The PDK used here is ASAP7 with modified .lib files: the timing, capacitance and power values were changed, while the .lef, .gds and wire RC files are unchanged. All results below are for the modified .lib, and differ from what the original PDK gives.

<file path="config.mk">
export PLATFORM = asap7
export DESIGN_NAME = knn_topk_stream_sorter
export DESIGN_NICKNAME = d
export VERILOG_FILES = /design/src/rtl/knn_sort_pkg.sv /design/src/rtl/bitonic_cx_layer.sv /design/src/rtl/knn_topk_stream_sorter.sv
export SDC_FILE = /design/constraint.sdc
export NUM_CORES = 1
export LEC_CHECK = 0
export BUFFER_PORTS_ARGS = -buffer_cell BUFx2_ASAP7_75t_R
export CORE_MARGIN = 2
export CORE_UTILIZATION = 45
export CORNER = TC
export DETAILED_ROUTE_END_ITERATION = 8
export GPL_ROUTABILITY_DRIVEN = 0
export PLACE_DENSITY = 0.67
export SYNTH_ARGS = -nofsm -noshare
export SYNTH_HDL_FRONTEND = slang
export SYNTH_SLANG_ARGS = --single-unit
export TC_NLDM_LIB_FILES = /design/modified/asap7sc7p5t_AO_RVT_TT_nldm_211120.lib /design/modified/asap7sc7p5t_INVBUF_RVT_TT_nldm_220122.lib /design/modified/asap7sc7p5t_OA_RVT_TT_nldm_211120.lib /design/modified/asap7sc7p5t_SIMPLE_RVT_TT_nldm_211120.lib /design/modified/asap7sc7p5t_SEQ_RVT_TT_nldm_220123.lib
</file>
<file path="constraint.sdc">
# times in ps, capacitances in fF
create_clock -name clk -period 1050 [get_ports clk]
set_input_delay 157.5 -clock clk [delete_from_list [all_inputs] [get_ports clk]]
set_output_delay 157.5 -clock clk [all_outputs]
set_load 2 [all_outputs]
</file>
<file path="src/rtl/knn_sort_pkg.sv">
// Shared types and helpers for the streaming top-K bitonic sorter.
// FSM encoding, layer-count functions and the sentinel value.
package knn_sort_pkg;

    typedef enum logic [2:0] {
        ST_IDLE,
        ST_SORT,
        ST_SELECT,
        ST_MERGE,
        ST_DONE
    } state_t;

    function automatic int sort_layers(input int l);
        return l * (l + 1) / 2;
    endfunction

    function automatic int merge_layers(input int l);
        return l;
    endfunction

    // Worst possible key for the direction, so it always loses a select
    function automatic logic [63:0] sentinel(input logic dir, input int w);
        return dir ? ((64'd1 << w) - 64'd1) : 64'd0;
    endfunction

endpackage

</file>
<file path="src/rtl/bitonic_cx_layer.sv">
// One combinational layer of K/2 compare-exchange cells.
// Sort mode alternates direction per k-block; merge mode uses dir everywhere.
module bitonic_cx_layer
    import knn_sort_pkg::*;
#(
    parameter int L      = 2,
    parameter int W      = 16,
    parameter int TYPE_W = 3,
    localparam int K     = 1 << L
) (
    input  logic [L-1:0]                 i_j,
    input  logic [L:0]                   i_k,
    input  logic                         i_dir,
    input  logic                         i_merge,
    input  logic [K-1:0][W-1:0]          i_d,
    input  logic [K-1:0][TYPE_W-1:0]     i_t,
    output logic [K-1:0][W-1:0]          o_d,
    output logic [K-1:0][TYPE_W-1:0]     o_t
);

    logic [L-1:0] w_p;
    logic [L-1:0] w_lo;
    logic [L-1:0] w_hi;
    logic         w_up;
    logic         w_sw;

    always_comb begin
        o_d  = i_d;
        o_t  = i_t;
        w_p  = '0;
        w_lo = '0;
        w_hi = '0;
        w_up = 1'b0;
        w_sw = 1'b0;
        for (int i = 0; i < K; i++) begin
            w_p  = L'(i) ^ i_j;
            w_lo = (L'(i) < w_p) ? L'(i) : w_p;
            w_hi = w_lo ^ i_j;
            w_up = i_merge ? i_dir
                 : ((({1'b0, w_lo} & i_k) == '0) ? i_dir : ~i_dir);
            // Strict disorder only: equal keys stay where they are
            w_sw = w_up ? (i_d[w_lo] > i_d[w_hi])
                        : (i_d[w_lo] < i_d[w_hi]);
            if (w_sw) begin
                o_d[i] = i_d[w_p];
                o_t[i] = i_t[w_p];
            end
        end
    end

endmodule

</file>
<file path="src/rtl/knn_topk_stream_sorter.sv">
// Streaming top-K selector: folded bitonic sort, select and merge per block.
// Optional per-element masking is enabled with `define KNN_TOPK_MASK_EN.
module knn_topk_stream_sorter
    import knn_sort_pkg::*;
#(
    parameter int L      = 2,
    parameter int W      = 16,
    parameter int TYPE_W = 3,
    localparam int K     = 1 << L
) (
    input  logic                  clk,
    input  logic                  rst,
    input  logic                  in_valid,
    output logic                  in_ready,
    input  logic                  in_last,
    input  logic                  ascending,
`ifdef KNN_TOPK_MASK_EN
    input  logic [K-1:0]          in_mask,
`endif
    input  logic [W*K-1:0]        in,
    input  logic [TYPE_W*K-1:0]   in_type,
    output logic                  out_valid,
    input  logic                  out_ready,
    output logic [W*K-1:0]        out,
    output logic [TYPE_W*K-1:0]   out_type
);

    localparam int SN = sort_layers(L);
    localparam int MN = merge_layers(L);
    localparam int CW = $clog2(SN + 1);
    localparam logic [W-1:0] SENT1 = W'(sentinel(1'b1, W));
    localparam logic [L-1:0] J_TOP = L'(1) << (L - 1);

    state_t r_state;
    state_t w_next;

    logic [K-1:0][W-1:0]      r_wd;
    logic [K-1:0][TYPE_W-1:0] r_wt;
    logic [K-1:0][W-1:0]      r_rd;
    logic [K-1:0][TYPE_W-1:0] r_rt;
    logic                     r_dir;
    logic                     r_first;
    logic                     r_last;
    logic [CW-1:0]            r_cnt;
    logic [L-1:0]             r_j;
    logic [L:0]               r_k;

    logic [K-1:0][W-1:0]      w_in_d;
    logic [K-1:0][TYPE_W-1:0] w_in_t;
    logic [K-1:0][W-1:0]      w_ld_d;
    logic [K-1:0][TYPE_W-1:0] w_ld_t;
    logic                     w_ld_dir;
    logic [W-1:0]             w_ld_sent;

    logic [K-1:0][W-1:0]      w_sel_d;
    logic [K-1:0][TYPE_W-1:0] w_sel_t;
    logic [K-1:0]             w_wb;

    logic                     w_merge;
    logic [K-1:0][W-1:0]      w_lay_in_d;
    logic [K-1:0][TYPE_W-1:0] w_lay_in_t;
    logic [K-1:0][W-1:0]      w_lay_d;
    logic [K-1:0][TYPE_W-1:0] w_lay_t;

    assign w_in_d    = in;
    assign w_in_t    = in_type;
    assign w_ld_dir  = r_first ? ascending : r_dir;
    assign w_ld_sent = W'(sentinel(w_ld_dir, W));

    always_comb begin
        w_ld_d = w_in_d;
        w_ld_t = w_in_t;
`ifdef KNN_TOPK_MASK_EN
        for (int i = 0; i < K; i++) begin
            if (!in_mask[i]) begin
                w_ld_d[i] = w_ld_sent;
                w_ld_t[i] = '0;
            end
        end
`endif
    end

    // Pair best retained with worst work entry; result is bitonic
    always_comb begin
        w_wb    = '0;
        w_sel_d = r_rd;
        w_sel_t = r_rt;
        for (int i = 0; i < K; i++) begin
            w_wb[i] = r_dir ? (r_wd[K-1-i] < r_rd[i])
                            : (r_wd[K-1-i] > r_rd[i]);
            if (w_wb[i]) begin
                w_sel_d[i] = r_wd[K-1-i];
                w_sel_t[i] = r_wt[K-1-i];
            end
        end
    end

    assign w_merge    = (r_state == ST_MERGE);
    assign w_lay_in_d = w_merge ? r_rd : r_wd;
    assign w_lay_in_t = w_merge ? r_rt : r_wt;

    bitonic_cx_layer #(
        .L      (L),
        .W      (W),
        .TYPE_W (TYPE_W)
    ) u_layer (
        .i_j     (r_j),
        .i_k     (r_k),
        .i_dir   (r_dir),
        .i_merge (w_merge),
        .i_d     (w_lay_in_d),
        .i_t     (w_lay_in_t),
        .o_d     (w_lay_d),
        .o_t     (w_lay_t)
    );

    always_comb begin
        w_next = r_state;
        unique case (r_state)
            ST_IDLE:   if (in_valid) w_next = ST_SORT;
            ST_SORT:   if (r_cnt == CW'(SN - 1)) w_next = ST_SELECT;
            ST_SELECT: w_next = ST_MERGE;
            ST_MERGE:  if (r_cnt == CW'(MN - 1))
                           w_next = r_last ? ST_DONE : ST_IDLE;
            ST_DONE:   if (out_ready) w_next = ST_IDLE;
            default:   w_next = ST_IDLE;
        endcase
    end

    always_ff @(posedge clk or negedge rst) begin
        if (!rst) begin
            r_state <= ST_IDLE;
            r_wd    <= '0;
            r_wt    <= '0;
            r_rd    <= {K{SENT1}};
            r_rt    <= '0;
            r_dir   <= 1'b1;
            r_first <= 1'b1;
            r_last  <= 1'b0;
            r_cnt   <= '0;
            r_j     <= L'(1);
            r_k     <= (L+1)'(2);
        end else begin
            r_state <= w_next;
            case (r_state)
                ST_IDLE: begin
                    if (in_valid) begin
                        r_wd   <= w_ld_d;
                        r_wt   <= w_ld_t;
                        r_last <= in_last;
                        r_cnt  <= '0;
                        r_j    <= L'(1);
                        r_k    <= (L+1)'(2);
                        if (r_first) begin
                            r_dir   <= ascending;
                            r_first <= 1'b0;
                            r_rd    <= {K{w_ld_sent}};
                            r_rt    <= '0;
                        end
                    end
                end
                ST_SORT: begin
                    r_wd  <= w_lay_d;
                    r_wt  <= w_lay_t;
                    r_cnt <= r_cnt + CW'(1);
                    if (r_j == L'(1)) begin
                        r_k <= r_k << 1;
                        r_j <= r_k[L-1:0];
                    end else begin
                        r_j <= r_j >> 1;
                    end
                end
                ST_SELECT: begin
                    r_rd  <= w_sel_d;
                    r_rt  <= w_sel_t;
                    r_cnt <= '0;
                    r_j   <= J_TOP;
                end
                ST_MERGE: begin
                    r_rd  <= w_lay_d;
                    r_rt  <= w_lay_t;
                    r_cnt <= r_cnt + CW'(1);
                    r_j   <= r_j >> 1;
                end
                ST_DONE: begin
                    if (out_ready) begin
                        r_rd    <= {K{SENT1}};
                        r_rt    <= '0;
                        r_first <= 1'b1;
                    end
                end
                default: ;
            endcase
        end
    end

    assign in_ready  = (r_state == ST_IDLE);
    assign out_valid = (r_state == ST_DONE);
    assign out       = out_valid ? r_rd : '0;
    assign out_type  = out_valid ? r_rt : '0;

endmodule

</file>
<file path="asap7_excerpts/config.mk">
# From asap7/config.mk (excerpt)
# The design's config.mk overrides what is set with ?=.
export DONT_USE_CELLS          = *x1p*_ASAP7* *xp*_ASAP7*
export DONT_USE_CELLS          += SDF* ICG*
export IO_PLACER_H             ?= M4
export IO_PLACER_V             ?= M5
export PLACE_DENSITY ?= 0.60
export MIN_ROUTING_LAYER       ?= M2
export MIN_CLK_ROUTING_LAYER   ?= M4
export MAX_ROUTING_LAYER       ?= M7
</file>
<file path="asap7_excerpts/tech.lef">
# From asap7/lef/asap7_tech_1x_201209.lef (excerpt)
LAYER M2
  TYPE ROUTING ;
  DIRECTION HORIZONTAL ;
  WIDTH 0.018 ;
  PITCH 0.045 0.036 ;
END M2
LAYER M3
  TYPE ROUTING ;
  DIRECTION VERTICAL ;
  PITCH 0.036 ;
  WIDTH 0.018 ;
END M3
LAYER M4
  TYPE ROUTING ;
  DIRECTION HORIZONTAL ;
  PITCH 0.048 ;
  WIDTH 0.024 ;
END M4
LAYER M5
  TYPE ROUTING ;
  DIRECTION VERTICAL ;
  PITCH 0.048 ;
  WIDTH 0.024 ;
END M5
LAYER M6
  TYPE ROUTING ;
  DIRECTION HORIZONTAL ;
  PITCH 0.064 ;
  WIDTH 0.032 ;
END M6
LAYER M7
  TYPE ROUTING ;
  DIRECTION VERTICAL ;
  PITCH 0.064 ;
  WIDTH 0.032 ;
  TYPE ROUTING ;
  DIRECTION VERTICAL ;
END M7
# From asap7/lef/asap7sc7p5t_28_R_1x_220121a.lef (excerpt)
SITE asap7sc7p5t
  CLASS CORE ;
  SIZE 0.054 BY 0.270 ;
END asap7sc7p5t
</file>
<file path="asap7_excerpts/setRC.tcl">
# From asap7/setRC.tcl (excerpt)
# kohm/um and fF/um, for estimates until the routed wires are extracted.
set_layer_rc -layer M2 -resistance 4.62311E-02 -capacitance 1.84542E-01
set_layer_rc -layer M3 -resistance 3.63251E-02 -capacitance 1.53955E-01
set_layer_rc -layer M4 -resistance 2.03083E-02 -capacitance 1.89434E-01
set_layer_rc -layer M5 -resistance 1.93005E-02 -capacitance 1.71593E-01
set_layer_rc -layer M6 -resistance 1.18619E-02 -capacitance 1.76146E-01
set_layer_rc -layer M7 -resistance 1.25311E-02 -capacitance 1.47030E-01
set_wire_rc -signal -resistance 3.23151E-02 -capacitance 1.73323E-01
set_wire_rc -clock -resistance 5.13971E-02 -capacitance 1.44549E-01
</file>
<file path="asap7_excerpts/modified/cells.lib">
/* modified .lib: these are not the original PDK's values */
/* An excerpt, not the whole library; the values are the modified ones that the flow read. It holds,
   for a selection of cell families, the type with the most total area after synthesis of the first
   run. It also covers part of the worst setup path after synthesis of the first run. Delay tables
   are given for some arcs of that path, cut to the rows and columns near its slews and loads. Of an
   arc's conditions, only those that set its delay on the path are kept. Further tables are
   examples, with their first few index points only. All files have the units and conditions of the
   first. Other cells, attributes and tables are omitted. */
/* /design/modified/asap7sc7p5t_AO_RVT_TT_nldm_211120.lib (modified) */
library (asap7sc7p5t_AO_RVT_TT_nldm_211120) {
  delay_model : table_lookup;
  capacitive_load_unit (1,ff);
  leakage_power_unit : "1pW";
  time_unit : "1ps";
  voltage_unit : "1V";
  nom_voltage : 0.7;
  lu_table_template (delay_template_7x7_x1) {
    variable_1 : input_net_transition;
    variable_2 : total_output_net_capacitance;
  }
  power_lut_template (power_template_7x7_x1) {
    variable_1 : input_transition_time;
    variable_2 : total_output_net_capacitance;
  }
  cell (AO21x1_ASAP7_75t_R) {
    area : 0.08748;
    leakage_power () {
      value : 180.786;
    }
    pin (Y) {
      direction : output;
      function : "(A1 * A2) + (B)";
      internal_power () {
        related_pin : "B";
        when : "(!A1 * !A2)";
        rise_power (power_template_7x7_x1) {
          index_1 ("5, 10, 20");
          index_2 ("0.72, 1.44, 2.88");
          values ( \
            "0.102083, 0.106177, 0.109529", \
            "0.0978811, 0.101744, 0.10522", \
            "0.0937644, 0.0970203, 0.101406" \
          );
        }
      }
    }
    pin (A1) {
      direction : input;
      capacitance : 0.750634;
    }
    pin (A2) {
      direction : input;
      capacitance : 0.769527;
    }
    pin (B) {
      direction : input;
      capacitance : 0.770495;
    }
  }
  cell (AOI22x1_ASAP7_75t_R) {
    area : 0.1458;
    pin (Y) {
      direction : output;
      function : "(!A1 * !B1) + (!A1 * !B2) + (!A2 * !B1) + (!A2 * !B2)";
      timing () {
        related_pin : "B1";
        timing_sense : negative_unate;
        timing_type : combinational;
        when : "(!A1 * A2 * B2)";
        cell_rise (delay_template_7x7_x1) {
          index_1 ("5, 10, 20");
          index_2 ("0.72, 1.44");
          values ( \
            "12.1608, 14.906", \
            "13.5463, 16.3028", \
            "16.114, 18.9377" \
          );
        }
      }
    }
    pin (A1) {
      direction : input;
      capacitance : 1.44619;
    }
    pin (A2) {
      direction : input;
      capacitance : 1.62738;
    }
    pin (B1) {
      direction : input;
      capacitance : 1.31956;
    }
    pin (B2) {
      direction : input;
      capacitance : 1.51382;
    }
  }
}
/* /design/modified/asap7sc7p5t_INVBUF_RVT_TT_nldm_220122.lib (modified) */
library (asap7sc7p5t_INVBUF_RVT_TT_nldm_211120) {
  lu_table_template (delay_template_7x7_x1) {
    variable_1 : input_net_transition;
    variable_2 : total_output_net_capacitance;
  }
  cell (BUFx12f_ASAP7_75t_R) {
    area : 0.26244;
    pin (Y) {
      direction : output;
      function : "A";
      timing () {
        related_pin : "A";
        timing_sense : positive_unate;
        timing_type : combinational;
        cell_fall (delay_template_7x7_x1) {
          index_1 ("5, 10, 20, 40");
          index_2 ("5.76, 11.52");
          values ( \
            "11.3772, 13.0295", \
            "12.685, 14.3418", \
            "15.1357, 16.7865", \
            "19.3122, 21.0174" \
          );
        }
      }
    }
    pin (A) {
      direction : input;
      capacitance : 3.04574;
    }
  }
  cell (BUFx2_ASAP7_75t_R) {
    area : 0.0729;
    leakage_power () {
      value : 162.347;
    }
    pin (Y) {
      direction : output;
      function : "A";
    }
    pin (A) {
      direction : input;
      capacitance : 0.694563;
    }
  }
  cell (INVx1_ASAP7_75t_R) {
    area : 0.04374;
    leakage_power () {
      value : 72.1339;
    }
    pin (Y) {
      direction : output;
      function : "!A";
      timing () {
        related_pin : "A";
        timing_sense : negative_unate;
        timing_type : combinational;
        cell_rise (delay_template_7x7_x1) {
          index_1 ("5, 10, 20");
          index_2 ("0.72, 1.44");
          values ( \
            "7.94322, 11.3174", \
            "10.0043, 13.3583", \
            "13.3322, 17.5589" \
          );
        }
      }
    }
    pin (A) {
      direction : input;
      capacitance : 0.681921;
    }
  }
}
/* /design/modified/asap7sc7p5t_OA_RVT_TT_nldm_211120.lib (modified) */
library (asap7sc7p5t_OA_RVT_TT_nldm_211120) {
  lu_table_template (delay_template_7x7_x1) {
    variable_1 : input_net_transition;
    variable_2 : total_output_net_capacitance;
  }
  power_lut_template (power_template_7x7_x1) {
    variable_1 : input_transition_time;
    variable_2 : total_output_net_capacitance;
  }
  cell (OA21x2_ASAP7_75t_R) {
    area : 0.10206;
    leakage_power () {
      value : 197.382;
    }
    pin (Y) {
      direction : output;
      function : "(A1 * B) + (A2 * B)";
      timing () {
        related_pin : "A1";
        timing_sense : positive_unate;
        timing_type : combinational;
        cell_rise (delay_template_7x7_x1) {
          index_1 ("5, 10");
          index_2 ("1.44, 2.88, 5.76");
          values ( \
            "20.4039, 23.9713, 30.1632", \
            "21.8751, 25.4401, 31.6243" \
          );
        }
      }
      internal_power () {
        related_pin : "B";
        when : "(!A1 * A2)";
        rise_power (power_template_7x7_x1) {
          index_1 ("5, 10, 20");
          index_2 ("1.44, 2.88");
          values ( \
            "0.140738, 0.147539", \
            "0.137738, 0.144334", \
            "0.134347, 0.137401" \
          );
        }
      }
    }
    pin (A1) {
      direction : input;
      capacitance : 0.748823;
    }
    pin (A2) {
      direction : input;
      capacitance : 0.789603;
    }
    pin (B) {
      direction : input;
      capacitance : 0.773083;
    }
  }
}
/* /design/modified/asap7sc7p5t_SIMPLE_RVT_TT_nldm_211120.lib (modified) */
library (asap7sc7p5t_SIMPLE_RVT_TT_nldm_211120) {
  lu_table_template (delay_template_7x7_x1) {
    variable_1 : input_net_transition;
    variable_2 : total_output_net_capacitance;
  }
  cell (AND3x1_ASAP7_75t_R) {
    area : 0.08748;
    leakage_power () {
      value : 100.76;
    }
    pin (Y) {
      direction : output;
      function : "(A * B * C)";
    }
    pin (A) {
      direction : input;
      capacitance : 0.678218;
    }
    pin (B) {
      direction : input;
      capacitance : 0.635967;
    }
    pin (C) {
      direction : input;
      capacitance : 0.635133;
    }
  }
  cell (AND4x2_ASAP7_75t_R) {
    area : 0.11664;
    pin (Y) {
      direction : output;
      function : "(A * B * C * D)";
      timing () {
        related_pin : "B";
        timing_sense : positive_unate;
        timing_type : combinational;
        cell_rise (delay_template_7x7_x1) {
          index_1 ("10, 20, 40");
          index_2 ("2.88, 5.76");
          values ( \
            "51.3047, 61.1593", \
            "54.1445, 63.9672", \
            "60.2445, 69.9832" \
          );
        }
      }
    }
    pin (A) {
      direction : input;
      capacitance : 0.683217;
    }
    pin (B) {
      direction : input;
      capacitance : 0.633828;
    }
    pin (C) {
      direction : input;
      capacitance : 0.630985;
    }
    pin (D) {
      direction : input;
      capacitance : 0.650688;
    }
  }
  cell (MAJx2_ASAP7_75t_R) {
    area : 0.13122;
    leakage_power () {
      value : 271.365;
    }
    pin (Y) {
      direction : output;
      function : "(A * B) + (A * C) + (B * C)";
      timing () {
        related_pin : "A";
        timing_sense : positive_unate;
        timing_type : combinational;
        cell_rise (delay_template_7x7_x1) {
          index_1 ("5, 10, 20");
          index_2 ("1.44, 2.88, 5.76");
          values ( \
            "22.0246, 25.9328, 32.5686", \
            "23.5238, 27.4242, 34.0597", \
            "26.8114, 30.6965, 37.3312" \
          );
        }
      }
    }
    pin (A) {
      direction : input;
      capacitance : 0.543832;
    }
    pin (B) {
      direction : input;
      capacitance : 1.02622;
    }
    pin (C) {
      direction : input;
      capacitance : 0.872699;
    }
  }
  cell (NAND2x1_ASAP7_75t_R) {
    area : 0.08748;
    leakage_power () {
      value : 187.945;
    }
    pin (Y) {
      direction : output;
      function : "(!A) + (!B)";
      timing () {
        related_pin : "A";
        timing_sense : negative_unate;
        timing_type : combinational;
        cell_rise (delay_template_7x7_x1) {
          index_1 ("5, 10, 20");
          index_2 ("0.72, 1.44, 2.88");
          values ( \
            "10.7922, 13.875, 19.8877", \
            "12.5762, 15.7602, 21.7528", \
            "16.3807, 19.5047, 25.5716" \
          );
        }
      }
    }
    pin (A) {
      direction : input;
      capacitance : 1.0595;
    }
    pin (B) {
      direction : input;
      capacitance : 1.05965;
    }
  }
  cell (NOR2x1_ASAP7_75t_R) {
    area : 0.08748;
    leakage_power () {
      value : 150.996;
    }
    pin (Y) {
      direction : output;
      function : "(!A * !B)";
    }
    pin (A) {
      direction : input;
      capacitance : 1.27173;
    }
    pin (B) {
      direction : input;
      capacitance : 1.29182;
    }
  }
  cell (NOR3x1_ASAP7_75t_R) {
    area : 0.16038;
    pin (Y) {
      direction : output;
      function : "(!A * !B * !C)";
      timing () {
        related_pin : "C";
        timing_sense : negative_unate;
        timing_type : combinational;
        cell_fall (delay_template_7x7_x1) {
          index_1 ("20, 40, 80");
          index_2 ("1.44, 2.88, 5.76");
          values ( \
            "15.1929, 19.0347, 26.5418", \
            "20.2334, 24.6071, 32.1508", \
            "27.5838, 33.295, 42.8839" \
          );
        }
      }
    }
    pin (A) {
      direction : input;
      capacitance : 1.67112;
    }
    pin (B) {
      direction : input;
      capacitance : 1.62333;
    }
    pin (C) {
      direction : input;
      capacitance : 1.5687;
    }
  }
  cell (OR3x1_ASAP7_75t_R) {
    area : 0.08748;
    leakage_power () {
      value : 167.937;
    }
    pin (Y) {
      direction : output;
      function : "(A) + (B) + (C)";
    }
    pin (A) {
      direction : input;
      capacitance : 0.573764;
    }
    pin (B) {
      direction : input;
      capacitance : 0.53647;
    }
    pin (C) {
      direction : input;
      capacitance : 0.536748;
    }
  }
  cell (OR4x1_ASAP7_75t_R) {
    area : 0.10206;
    pin (Y) {
      direction : output;
      function : "(A) + (B) + (C) + (D)";
      timing () {
        related_pin : "D";
        timing_sense : positive_unate;
        timing_type : combinational;
        cell_fall (delay_template_7x7_x1) {
          index_1 ("10, 20");
          index_2 ("0.72, 1.44, 2.88");
          values ( \
            "29.394, 32.5594, 37.7057", \
            "30.8482, 34.0299, 39.1757" \
          );
        }
      }
    }
    pin (A) {
      direction : input;
      capacitance : 0.57829;
    }
    pin (B) {
      direction : input;
      capacitance : 0.535299;
    }
    pin (C) {
      direction : input;
      capacitance : 0.531344;
    }
    pin (D) {
      direction : input;
      capacitance : 0.550215;
    }
  }
  cell (TIEHIx1_ASAP7_75t_R) {
    area : 0.04374;
    leakage_power () {
      value : 0.876833;
    }
    pin (H) {
      direction : output;
      function : "1";
    }
  }
  cell (XOR2x2_ASAP7_75t_R) {
    area : 0.16038;
    leakage_power () {
      value : 236.902;
    }
    pin (Y) {
      direction : output;
      function : "(A * !B) + (!A * B)";
      timing () {
        related_pin : "A";
        timing_sense : negative_unate;
        timing_type : combinational;
        when : "B";
        cell_rise (delay_template_7x7_x1) {
          index_1 ("10, 20, 40");
          index_2 ("1.44, 2.88, 5.76");
          values ( \
            "25.6866, 28.5783, 33.5346", \
            "28.1611, 31.022, 35.9698", \
            "32.099, 34.9884, 39.9399" \
          );
        }
      }
    }
    pin (A) {
      direction : input;
      capacitance : 0.819545;
    }
    pin (B) {
      direction : input;
      capacitance : 0.865108;
    }
  }
}
/* /design/modified/asap7sc7p5t_SEQ_RVT_TT_nldm_220123.lib (modified) */
library (asap7sc7p5t_SEQ_RVT_TT_nldm_220123) {
  lu_table_template (delay_template_7x7) {
    variable_1 : input_net_transition;
    variable_2 : total_output_net_capacitance;
  }
  power_lut_template (passive_power_template_7x1) {
    variable_1 : input_transition_time;
  }
  cell (DFFASRHQNx1_ASAP7_75t_R) {
    area : 0.37908;
    leakage_power () {
      value : 510.742;
    }
    pin (QN) {
      direction : output;
      function : "IQN";
      timing () {
        related_pin : "CLK";
        timing_sense : non_unate;
        timing_type : rising_edge;
        cell_fall (delay_template_7x7) {
          index_1 ("5, 10, 20");
          index_2 ("1.44, 2.88, 5.76");
          values ( \
            "42.4371, 49.0678, 58.8711", \
            "43.6963, 50.3301, 60.1334", \
            "46.1483, 52.7835, 62.5885" \
          );
        }
      }
    }
    pin (CLK) {
      direction : input;
      capacitance : 0.564737;
      internal_power () {
        when : "(!D * !RESETN * !SETN * !QN)";
        rise_power (passive_power_template_7x1) {
          index_1 ("5, 10");
          values ( \
            "0.202931, 0.200722" \
          );
        }
      }
    }
    pin (D) {
      direction : input;
      capacitance : 0.685248;
    }
    pin (RESETN) {
      direction : input;
      capacitance : 0.902544;
    }
    pin (SETN) {
      direction : input;
      capacitance : 1.31693;
    }
    ff (IQN,IQNN) {
      clear : "!SETN";
      clocked_on : "CLK";
      next_state : "!D";
      preset : "!RESETN";
    }
  }
}
</file>
(results with the modified .lib)
# [Word-level counts from Yosys, hierarchy flattened]
# Cells that the tools add are included.
[totals] regBits=165 inputBits=82 wordCells=205
[classes] addsub=1 order_cmp=30 n_eq_ne=17 n_mux=100 n_bitwise=12 n_reduce_logical=22
[ops] cell="2-to-1 mux 64 bit" n=6
[ops] cell="binary-select mux 16 bit (select 2 bit)" n=11
[ops] cell="2-to-1 mux 16 bit" n=20
[ops] cell="one-hot mux 64 bit (4 select lines)" n=1
[ops] cell="> comparator 16 bit" n=8
[ops] cell="less-than comparator 16 bit" n=8
[ops] cell="one-hot mux 64 bit (2 select lines)" n=1
[ops] cell="2-to-1 mux 12 bit" n=6
[ops] cell="2-to-1 mux 3 bit" n=19
[ops] cell="one-hot mux 12 bit (4 select lines)" n=1
[ops] cell="less-than comparator 2 x 3 -> 1 bit (second input constant)" n=11
[ops] cell="binary-select mux 3 bit (select 2 bit)" n=4
[ops] cell="one-hot mux 12 bit (2 select lines)" n=1
[ops] cell="AND reduction 5 bit" n=4
[ops] cell="2-to-1 mux 1 bit" n=19
[ops] cell="!= test 2 bit (second input constant)" n=8
[ops] cell="logical NOT 3 bit" n=5
[ops] cell="one-hot mux 3 bit (5 select lines)" n=1
[ops] cell="bitwise AND 2 x 3 -> 3 bit" n=4
[ops] cell="2-to-1 mux 2 bit" n=6
[ops] cell="one-hot mux 2 bit (4 select lines)" n=1
[ops] cell="AND reduction 2 bit" n=4
[ops] cell="nonzero test 4 bit" n=2
[ops] cell="XOR 2 bit" n=4
[ops] cell="other kinds (19)" n=27

# [Depth between registers and ports, before layout]
# Gate-level depths: netlist of the first run.
[logic_depth] depth_word=10 depth_mapped=18 depth_no_buf=12

# [Hierarchy]
# Synthesis of the first run repeated with hierarchy kept, for this count alone.
[hier_totals] hier_cells=2283 area_unflattened_um2=272.938
[modules_own_cells] mod="knn_topk_stream_sorter" instances=1 cells_each=1306 area_per_inst_um2=173.633 seq_area_each_um2=62.169
[modules_own_cells] mod="bitonic_cx_layer" instances=1 cells_each=977 area_per_inst_um2=99.304 seq_area_each_um2=0.000

# [Least setup slack after synthesis of the first run]
# OpenSTA, ideal clock, no wires.
[synth_path] path_kind="reg-to-reg" from="reg r_state[1]" to="reg r_rt[4] (netlist bit)" setup_ps=20.5 arrival_time_ps=518.8 slack_ps=510.6 path_stages_with_launch=17 period_less_slack_ps=539.4 path_cell_list="DFFASRHQNx1 -> BUFx12f -> BUFx2 -> BUFx2 -> OR4x1 -> AO33x2 -> AO21x1 -> XOR2x2 -> AND4x2 -> AND4x2 -> NOR3x1 -> OR3x1 -> BUFx6f -> BUFx12f -> AO32x1 -> OR4x1 -> AOI22x1"
[synth_between] elab_chain_len=8
[synth_rtl] item="start, declared" line_no="knn_topk_stream_sorter.sv:34" rtl="state_t r_state;"
[synth_rtl] item="start signal, assigned" line_no="knn_topk_stream_sorter.sv:144" rtl="r_state <= w_next;"
[synth_rtl] item="== test 3 x 2 -> 1 bit" line_no="knn_topk_stream_sorter.sv:98, knn_topk_stream_sorter.sv:145"
[synth_rtl] item="2-to-1 mux 64 bit" line_no="knn_topk_stream_sorter.sv:99" rtl="assign w_lay_in_d = w_merge ? r_rd : r_wd;"
[synth_rtl] item="binary-select mux 16 bit (select 2 bit)" line_no="bitonic_cx_layer.sv:42, bitonic_cx_layer.sv:43"
[synth_rtl] item="2-to-1 mux 16 bit (implied by the code)" line_no="bitonic_cx_layer.sv:42, bitonic_cx_layer.sv:43"
[synth_rtl] item="less-than comparator 16 bit or > comparator 16 bit (tied branches)" line_no="bitonic_cx_layer.sv:43, bitonic_cx_layer.sv:42"
[synth_rtl] item="2-to-1 mux 1 bit" line_no="bitonic_cx_layer.sv:42" rtl="w_sw = w_up ? (i_d[w_lo] > i_d[w_hi])"
[synth_rtl] item="2-to-1 mux 3 bit" line_no="bitonic_cx_layer.sv:44" rtl="if (w_sw) begin"
[synth_rtl] item="one-hot mux 12 bit (4 select lines)" line_no="knn_topk_stream_sorter.sv:145" rtl="case (r_state)"
[synth_rtl] item="end signal, assigned" line_no="knn_topk_stream_sorter.sv:175" rtl="r_rt <= w_sel_t;"
[synth_rtl] item="end signal, assigned" line_no="knn_topk_stream_sorter.sv:181" rtl="r_rt <= w_lay_t;"
[synth_rtl] item="end, declared" line_no="knn_topk_stream_sorter.sv:40" rtl="logic [K-1:0][TYPE_W-1:0] r_rt;"
# Several ways; a longest one is shown, not always the timed one. The select of a mux whose other input is x is not followed.
# A chain may end at the register's enable or synchronous reset.

# [Final worst setup path of the first run]
[layout_path] from="reg r_state[1]" to="reg r_rt[5] (netlist bit)"
# The elaborated chain is that of the path after synthesis.

# [Use of the excerpt's cells after synthesis of the first run]
[synth_cells_by_type] cell_type="DFFASRHQNx1" n=163 total_area_um2=61.790
[synth_cells_by_type] cell_type="OA21x2" n=190 total_area_um2=19.391
[synth_cells_by_type] cell_type="AO21x1" n=219 total_area_um2=19.158
[synth_cells_by_type] cell_type="BUFx2" n=195 total_area_um2=14.216
[synth_cells_by_type] cell_type="OR3x1" n=157 total_area_um2=13.734
[synth_cells_by_type] cell_type="NOR2x1" n=151 total_area_um2=13.209
[synth_cells_by_type] cell_type="NAND2x1" n=136 total_area_um2=11.897
[synth_cells_by_type] cell_type="AND3x1" n=133 total_area_um2=11.635
[synth_cells_by_type] cell_type="NOR3x1" n=39 total_area_um2=6.255
[synth_cells_by_type] cell_type="INVx1" n=132 total_area_um2=5.774
[synth_cells_by_type] cell_type="XOR2x2" n=35 total_area_um2=5.613
[synth_cells_by_type] cell_type="OR4x1" n=54 total_area_um2=5.511
[synth_cells_by_type] cell_type="MAJx2" n=36 total_area_um2=4.724
[synth_cells_by_type] cell_type="AOI22x1" n=23 total_area_um2=3.353
[synth_cells_by_type] cell_type="AND4x2" n=16 total_area_um2=1.866
[synth_cells_by_type] cell_type="BUFx12f" n=5 total_area_um2=1.312
[synth_cells_by_type] cell_type="TIEHIx1" n=1 total_area_um2=0.044
[synth_cells_by_type] cell_type="types not in the excerpt (37)" n=917 total_area_um2=123.274
[synth_cells_by_type] cell_type="total" n=2602 total_area_um2=322.757

# [Worst setup path after synthesis of the first run, arc by arc]
# OpenSTA, ideal clock, no wires.
[synth_launch] path_kind="reg-to-reg" launch_clk_at_ps=0.0
[synth_arcs] cell_type="DFFASRHQNx1" arc="CLK to QN" edge_in_out="rise to fall" in_slew_ps=0.0 fanout=1 output_load_fF=3.04 arc_delay_ps=48.4 out_arrival_ps=48.4
[synth_arcs] cell_type="BUFx12f" arc="A to Y" edge_in_out="fall to fall" in_slew_ps=28.6 fanout=10 output_load_fF=11.02 arc_delay_ps=18.5 out_arrival_ps=66.8
[synth_arcs] cell_type="BUFx2" arc="A to Y" edge_in_out="fall to fall" in_slew_ps=8.7 fanout=10 output_load_fF=8.44 arc_delay_ps=22.8 out_arrival_ps=89.6
[synth_arcs] cell_type="BUFx2" arc="A to Y" edge_in_out="fall to fall" in_slew_ps=22.7 fanout=10 output_load_fF=8.66 arc_delay_ps=26.5 out_arrival_ps=116.1
[synth_arcs] cell_type="OR4x1" arc="B to Y" edge_in_out="fall to fall" in_slew_ps=23.3 fanout=5 output_load_fF=3.44 arc_delay_ps=39.9 out_arrival_ps=155.9
[synth_arcs] cell_type="AO33x2" arc="A3 to Y" edge_in_out="fall to fall" in_slew_ps=25.2 fanout=2 output_load_fF=1.34 arc_delay_ps=45.7 out_arrival_ps=201.7
[synth_arcs] cell_type="AO21x1" arc="B to Y" edge_in_out="fall to fall" in_slew_ps=14.8 fanout=3 output_load_fF=1.90 arc_delay_ps=27.2 out_arrival_ps=228.8
[synth_arcs] cell_type="XOR2x2" arc="A to Y" edge_in_out="fall to rise" in_slew_ps=17.0 fanout=2 output_load_fF=1.74 arc_delay_ps=28.0 out_arrival_ps=256.9
[synth_arcs] cell_type="AND4x2" arc="A to Y" edge_in_out="rise to rise" in_slew_ps=10.6 fanout=3 output_load_fF=3.04 arc_delay_ps=50.1 out_arrival_ps=307.0
[synth_arcs] cell_type="AND4x2" arc="B to Y" edge_in_out="rise to rise" in_slew_ps=30.9 fanout=2 output_load_fF=3.06 arc_delay_ps=58.1 out_arrival_ps=365.0
[synth_arcs] cell_type="NOR3x1" arc="C to Y" edge_in_out="rise to fall" in_slew_ps=31.1 fanout=2 output_load_fF=2.16 arc_delay_ps=20.1 out_arrival_ps=385.1
[synth_arcs] cell_type="OR3x1" arc="B to Y" edge_in_out="fall to fall" in_slew_ps=22.2 fanout=1 output_load_fF=1.56 arc_delay_ps=27.7 out_arrival_ps=412.8
[synth_arcs] cell_type="BUFx6f" arc="A to Y" edge_in_out="fall to fall" in_slew_ps=13.8 fanout=7 output_load_fF=6.78 arc_delay_ps=15.4 out_arrival_ps=428.2
[synth_arcs] cell_type="BUFx12f" arc="A to Y" edge_in_out="fall to fall" in_slew_ps=8.7 fanout=10 output_load_fF=11.11 arc_delay_ps=13.9 out_arrival_ps=442.1
[synth_arcs] cell_type="AO32x1" arc="A2 to Y" edge_in_out="fall to fall" in_slew_ps=8.4 fanout=2 output_load_fF=1.09 arc_delay_ps=29.6 out_arrival_ps=471.7
[synth_arcs] cell_type="OR4x1" arc="D to Y" edge_in_out="fall to fall" in_slew_ps=13.9 fanout=1 output_load_fF=1.32 arc_delay_ps=32.6 out_arrival_ps=504.3
[synth_arcs] cell_type="AOI22x1" arc="B1 to Y" edge_in_out="fall to rise" in_slew_ps=14.3 fanout=1 output_load_fF=0.69 arc_delay_ps=14.5 out_arrival_ps=518.8
[synth_capture] arrival_time_ps=518.8 required_time_ps=1029.5 slack_ps=510.6

(results with the modified .lib)
==> metrics.md, run 1 <==
| Metric | Value |
|---|---|
| Max-slew violation count | 18 |
| ANT nets after route | 0 |
| Setup TNS | 0 ps |
| Drt drc | 0 |
| Antenna Cells | 0 |
| Syn-to-layout area delta | 5.69% |
| MaxCap Viol Count | 0 |
| Critical path origin | r_state[1]$_DFFE_PN0P_ |
| Total Wirelength | 12.2 mm |
| Largest delay share family, worst path | simple AND/OR/NAND/NOR gates |
| Critical Path Stages | 13 |
| Area of the mapped netlist | 323 µm² |
| #FFs+latches synth | 163 |
| Synth warn | 1 |
| CP Buf/Inv Count | 2 |
| Period utilization | 83.5% |
| Sequential fraction of the synthesis area | 19.1% |
| Post-CTS sizing | 0 |
| Number of post-CTS setup repair buffers | 0 |
| RSZ-0062 raised after global routing | no |
| Skew final | 25.7 ps |
| Wire per inst | 4.07 µm |
| Core area | 706 µm² |
| Num rows | 98 |
| Reg2Reg Setup Slack | 173 ps |
| Total CTS buffers | 17 |
| Fmax | 1140 MHz |
| Drt pass-1 iters | 5 |
| Reg-to-reg endpoint | r_rt[5]$_DFFE_PN0P_ |
| Post-synth top area share | 19.1% |
| Final Hold Viols | 0 |
| Wire length on M4 | 1.86 mm |
| Post-DR vias/cell | 9.94 |
| CP cell instances | INVx8 -> BUFx3 -> AND4x1 -> OA33x2 -> OAI21x1 -> XOR2x2 -> AND4x2 -> AND4x2 -> NOR3x1 -> OR3x1 -> AO32x1 -> OR4x1 -> AOI22x1 |
| I/O pin total | 160 |
| Vias | 29900 |
| Crit path time final | 877 ps |
| M3 wire len | 6.18 mm |
| Initial Utilization | 45.7% |
| Leading area contributor after synthesis | DFFASRHQNx1 |
| Top_reg_cell synth | DFFASRHQNx1 |
| Synth Area per Inst | 0.124 µm² |
| Number of DRC markers in iteration 0 | 920 |
| Top cells by area, synth | DFFASRHQNx1 (19%), OA21x2 (6.0%), AO21x1 (5.9%) |
| Share of cells above drive strength 1 | 37.7% |
| Congestion Overflow GR | 0 |
| Slowest CP cell | DFFASRHQNx1 |
| Worst hold path class | flip-flop to flip-flop |
| Crit path to | r_rt[5]$_DFFE_PN0P_ |
| Pin count of the biggest net entering global routing | 80 |
| Port-buffer cells | 159 |
| Crit path kind | flip-flop to flip-flop |
| Status | finished with violations |
| Detailed Place HPWL | 9.18 mm |
| H-tree Lvls | 4 |
| CP startpoint kind | flip-flop |
| Crit path arrival time | 917 ps |
| Insertion delay to the later sink of the worst-skew pair | 82 ps |
| Die width | 30.8 µm |
| Post-Synthesis Cells | 2602 |
| Clock Tree Root | BUFx8 |
| Maximum clock path buffer count | 2 |
| CTS tree | built |
| Slew headroom | -7.54% |
| Final setup vio count | 0 |
| Critical path fanouts, max | 68 |
| Hold-fix buffers at CTS | 0 |
| Die Ht | 30.8 µm |
| Die Area | 947 µm² |
| Worst Reg-to-Reg Cells | 13 |
| Post-synth cell types | 54 |
| Clock slew at reported path FFs | 14 ps |
| Slowest stage delay, CP | 115 ps |
| M2 WL | 3.48 mm |
| Critical R2R Launch | r_state[1]$_DFFE_PN0P_ |
| # nets final | 2830 |
| Ys async rst share | 100% |
| Sink Count | 163 |
| Gr usage total | 14.6% |
| Violated checks | slew limit |
| Critical Path RT | 1090 ps |
| Most used cell, CP | AND4x2 |
| Critical path endpoint category | flip-flop |
| First-pass GRT wire length | 16.9 mm |
| Vias in the first global route | 25400 |
| Worst-margin pin slew | 344 ps |
[worst min-delay path by stage]
stage                              from             endpoint  slack (ps)  cells past startpoint
finish              r_rt[6]$_DFFE_PN0P_  r_rt[6]$_DFFE_PN0P_          52                      1
floorplan            r_k[1]$_DFFE_PN1P_   r_k[1]$_DFFE_PN1P_          48                      1
CTS                 r_rt[8]$_DFFE_PN0P_  r_rt[8]$_DFFE_PN0P_          52                      1
global route        r_rt[8]$_DFFE_PN0P_  r_rt[8]$_DFFE_PN0P_          53                      1
detailed placement  r_rt[6]$_DFFE_PN0P_  r_rt[6]$_DFFE_PN0P_          51                      1
global placement    r_rt[6]$_DFFE_PN0P_  r_rt[6]$_DFFE_PN0P_          52                      1
[worst register-to-register path: stages, from the launching register on]
cell and delay, ps:
DFFASRHQNx1 115, INVx8 100, BUFx3 97, AND4x1 77
OA33x2 41, OAI21x1 17, XOR2x2 31, AND4x2 52
AND4x2 61, NOR3x1 22, OR3x1 101, AO32x1 75
OR4x1 34, AOI22x1 16
[cells by family after synthesis]
family	after synthesis	synth area share (%)
other cells	1	0.0136
compound gates	992	39.4
flops	163	19.1
buf+inv	373	7.94
fa+ha+maj	36	1.46
simple gates	966	28.5
xor+xnor	71	3.55
[layout by cell type (no fill, tap or decap), types with 38 or more instances in the layout]
| cell type | n |
|---|---|
| AO21x1 | 219 |
| OA21x2 | 190 |
| DFFASRHQNx1 | 163 |
| TIEHIx1 | 163 |
| BUFx2 | 158 |
| OR3x1 | 157 |
| NOR2x1 | 151 |
| NAND2x1 | 136 |
| INVx1 | 133 |
| AND3x1 | 133 |
| AND2x2 | 127 |
| OA211x2 | 119 |
| OAI21x1 | 79 |
| OA31x2 | 77 |
| OR2x2 | 58 |
| AOI21x1 | 57 |
| OR4x1 | 54 |
| AO221x1 | 53 |
| AND4x1 | 53 |
| NOR3x1 | 39 |
| AO31x2 | 38 |
[Yosys cell counts (all sizes together), types with 38 or more instances]
master	count
OR3	159
AO21	222
AND3	133
OA211	119
AO221	56
AO31	38
OR2	58
NOR2	151
AND2	129
BUF	236
OA31	77
NOR3	39
AOI21	57
OAI21	79
OA21	190
OR4	54
XOR2	38
AND4	69
NAND2	137
INV	137
DFFASRHQN	163
[routing by layer]
metal	track usage, %	part of all wire [%]	up-vias
M7	0	0	-
M6	0	0.025	0
M5	5.47	5.7	6
M4	5.70	15	444
M3	31.3	51	3175
M2	28.7	28	16500
M1	-	-	9807
[metrics by stage]
step / cell area [µm²] / std cells / hold slack [ps] / util [%] / setup slack, ps
finish: 341 / 3006 / 52.4 / 48.3 / 173
global route: 341 / 3006 / 52.8 / 48.3 / 168
CTS: 341 / 3006 / 51.8 / 48.3 / 229
detailed placement: 334 / 2975 / 51.5 / 47.3 / 244
global placement: 334 / 2975 / 51.7 / 47.3 / 247
floorplan: 330 / 2764 / 47.5 / - / 511
[cell type report]
class,instances,area (µm²)
clock inverters,12,1.47
well taps,246,7.17
repair buffers,201,16.1
multi-input cells,2065,235
clock buffers,19,5.80
inverters,137,6.36
flip-flops and latches,163,61.8
fillers,3666,365
tie cells,163,7.13
[state kept, by name (all words and copies together), names as in the netlist]
name	cells
r_cnt	2
r_j	2
r_last	1
r_rd	64
r_wt	12
r_state	3
r_wd	64
r_k	1
r_first	1
r_rt	12
r_dir	1
Power of run 1 is not shown: default switching activity piles up to over one toggle a cycle in this logic, so the estimate is an artifact.
==> inputs of run 2 (changes only) <==
--- a/config.mk
+++ b/config.mk
@@ -11,7 +11,7 @@
 export CORNER = TC
 export DETAILED_ROUTE_END_ITERATION = 8
 export GPL_ROUTABILITY_DRIVEN = 0
-export PLACE_DENSITY = 0.67
+export PLACE_DENSITY = 0.7
 export SYNTH_ARGS = -nofsm -noshare
 export SYNTH_HDL_FRONTEND = slang
 export SYNTH_SLANG_ARGS = --single-unit
==> constraint.sdc (replaced) <==
# times in ps, capacitances in fF
create_clock -name clk -period 780 [get_ports clk]
set_input_delay 117 -clock clk [delete_from_list [all_inputs] [get_ports clk]]
set_output_delay 117 -clock clk [all_outputs]
set_load 2 [all_outputs]
(results with the modified .lib)
==> run 2 against run 1 <==
Net effect: the flow finishes with violations (slew limit, setup timing); core utilization increased by 0.38 points; register-to-register slack got worse by 240 ps; via count decreased by 0.18%; sequential share of layout area decreased by 0.14 points; routed wire length decreased by 2.2%; sequential cell count unchanged; die area unchanged; clock skew decreased by 17 ps.
==> metrics.md, run 2 (synthesis results as in run 1) <==
| Metric | Value |
|---|---|
| Critical path endpoint category | flip-flop |
| Hold Crit Depth | 1 (unchanged) |
| Die Area | 947 µm² (unchanged) |
| Crit path time final | 844 ps (-32.7 ps) |
| Placed Cells | 2987 (+0.40%) |
| Post-CTS sizing | 0 (unchanged) |
| Core area | 706 µm² (unchanged) |
| Hold EP | r_rt[5]$_DFFE_PN0P_ |
| Post-DR vias/cell | 9.88 (-0.61%) |
| Slowest CP cell | NAND2x1 |
| Filler cells | 3577 (-2.4%) |
| Port-buffer cells | 159 (unchanged) |
| Startpoint of the worst hold path | r_rt[5]$_DFFE_PN0P_ |
| Gr usage total | 14.3% (-0.33 points) |
| Congestion Overflow GR | 0 (unchanged) |
| CP startpoint kind | flip-flop |
| Slew headroom | -48.3% (-41 points) |
| First-pass GRT wire length | 16.6 mm (-1.7%) |
| Initial Utilization | 45.7% (unchanged) |
| Worst Reg-to-Reg Cells | 13 (unchanged) |
| Die Ht | 30.8 µm (unchanged) |
| Clock slew at reported path FFs | 12 ps (-2 ps) |
| Num rows | 98 (unchanged) |
| Critical Path RT | 824 ps (-265 ps) |
| Drt drc | 0 (unchanged) |
| CP cell instances | BUFx10 -> NAND2x1 -> OA33x2 -> OAI21x1 -> XOR2x2 -> AND4x2 -> AND4x2 -> NOR3x1 -> OR3x1 -> BUFx6f -> AO32x1 -> OR4x1 -> AOI22x1 |
| Drt pass-1 iters | 5 (unchanged) |
| Syn-to-layout area delta | 6.53% |
| I/O pin total | 160 (unchanged) |
| RSZ-0062 raised after global routing | no |
| Vias | 29800 (-0.18%) |
| Status | finished with violations |
| Violated checks | slew limit, setup timing |
| Crit path arrival time | 889 ps (-28 ps) |
| Hold-fix buffers at CTS | 0 (unchanged) |
| Critical R2R Launch | r_j[0]$_DFFE_PN1P_ |
| Insertion delay to the later sink of the worst-skew pair | 68 ps (-14 ps) |
| Clock Tree Root | BUFx8 |
| Reg2Reg Setup Slack | -64 ps (-237 ps) |
| Commonest non-fill, non-tap cell in the layout | AO21x1 |
| Worst hold path class | flip-flop to flip-flop |
| Final setup vio count | 51 (+51) |
| Period utilization | 108% (+25 points) |
| Share of cells above drive strength 1 | 38.1% (+0.36 points) |
| Sink Count | 163 (unchanged) |
| Most frequent cells in the layout | AO21x1 (219), OA21x2 (190), DFFASRHQNx1 (163), TIEHIx1 (163), BUFx2 (158) |
| Total Wirelength | 12.0 mm (-2.2%) |
| H-tree Lvls | 4 (unchanged) |
| Wire per inst | 3.96 µm (-2.6%) |
| Vias in the first global route | 25400 (-0.13%) |
| Most used cell, CP | AND4x2 |
| Die width | 30.8 µm (unchanged) |
| MaxCap Viol Count | 0 (unchanged) |
| Detailed Place HPWL | 8.98 mm (-2.1%) |
| Worst-margin pin slew | 475 ps (+130 ps) |
| Number of DRC markers in iteration 0 | 873 (-5.1%) |
| Maximum clock path buffer count | 2 (unchanged) |
| Final Hold Viols | 0 (unchanged) |
| Total CTS buffers | 17 (unchanged) |
| Largest regs | r_rd x64, r_wd x64 |
| ANT nets after route | 0 (unchanged) |
| Pin count of the biggest net entering global routing | 113 (+41%) |
| Fin cells | 3019 (+0.43%) |
| Crit path kind | flip-flop to flip-flop |
| Skew final | 9.16 ps (-16.5 ps) |
| CTS tree | built |
| Reg-to-reg endpoint | r_rt[3]$_DFFE_PN0P_ |
| Antenna Cells | 0 (unchanged) |
| Fin worst setup slack | -64.5 ps (-237 ps) |
| Number of post-CTS setup repair buffers | 0 (unchanged) |
| Fmax | 1180 MHz (+3.9%) |
| Critical path fanouts, max | 112 (+65%) |
| Max-slew violation count | 84 (+66) |
| Critical path origin | r_j[0]$_DFFE_PN1P_ |
| Slowest stage delay, CP | 169 ps (+55 ps) |
| # nets final | 2843 (+0.46%) |
run 2: worst max-delay path: cells and delay by family, from the launching register on:
kind	cells	cell delay (ps)
flip-flops	1	56
buffers and inverters	2	53
AO/OA/AOI/OAI	4	127
AND/OR/NAND/NOR	6	395
XOR/XNOR	1	29
run 2: per-layer routing:
| layer | global-route usage, % | wire length, µm |
|---|---|---|
| M2 | 28.2 | 3290 |
| M3 | 30.3 | 5960 |
| M4 | 5.43 | 1980 |
| M5 | 5.63 | 723 |
| M6 | 0.0759 | 8 |
| M7 | 0.0582 | 5 |
run 2: worst max path at each step:
| stage | endpoint |
|---|---|
| finish | r_rt[3]$_DFFE_PN0P_ |
| global route | r_rt[5]$_DFFE_PN0P_ |
| CTS | r_rd[15]$_DFFE_PN1P_ |
| detailed placement | r_rd[15]$_DFFE_PN1P_ |
| global placement | r_rd[40]$_DFFE_PN1P_ |
| floorplan | r_rt[4]$_DFFE_PN0P_ |
run 2: per-stage QoR:
stage          hold WS [ps]  area (µm²)  utilization (%)  worst slack (ps)  setup TNS [ps]
2_1_floorplan          47.5         330                -               241               0
3_3_place_gp           50.9         335             47.5               138               0
3_5_place_dp           51.6         335             47.5               131               0
4_1_cts                51.5         343             48.6               122               0
5_1_grt                53.0         344             48.7              13.2               0
6_report               51.6         344             48.7             -64.5           -1284
run 2: layout make-up:
| type | count | area (µm²) | area share, % |
|---|---|---|---|
| inverters | 137 | 6.36 | 1.85 |
| flip-flops and latches | 163 | 61.8 | 18.0 |
| repair buffers | 214 | 18.1 | 5.27 |
| multi-input cells | 2065 | 235 | 68.4 |
| tie cells | 163 | 7.13 | 2.07 |
| clock buffers | 21 | 6.21 | 1.81 |
| well taps | 246 | 7.17 | 2.09 |
| clock inverters | 10 | 1.75 | 0.509 |
Power of run 2 is left out for the same reason.
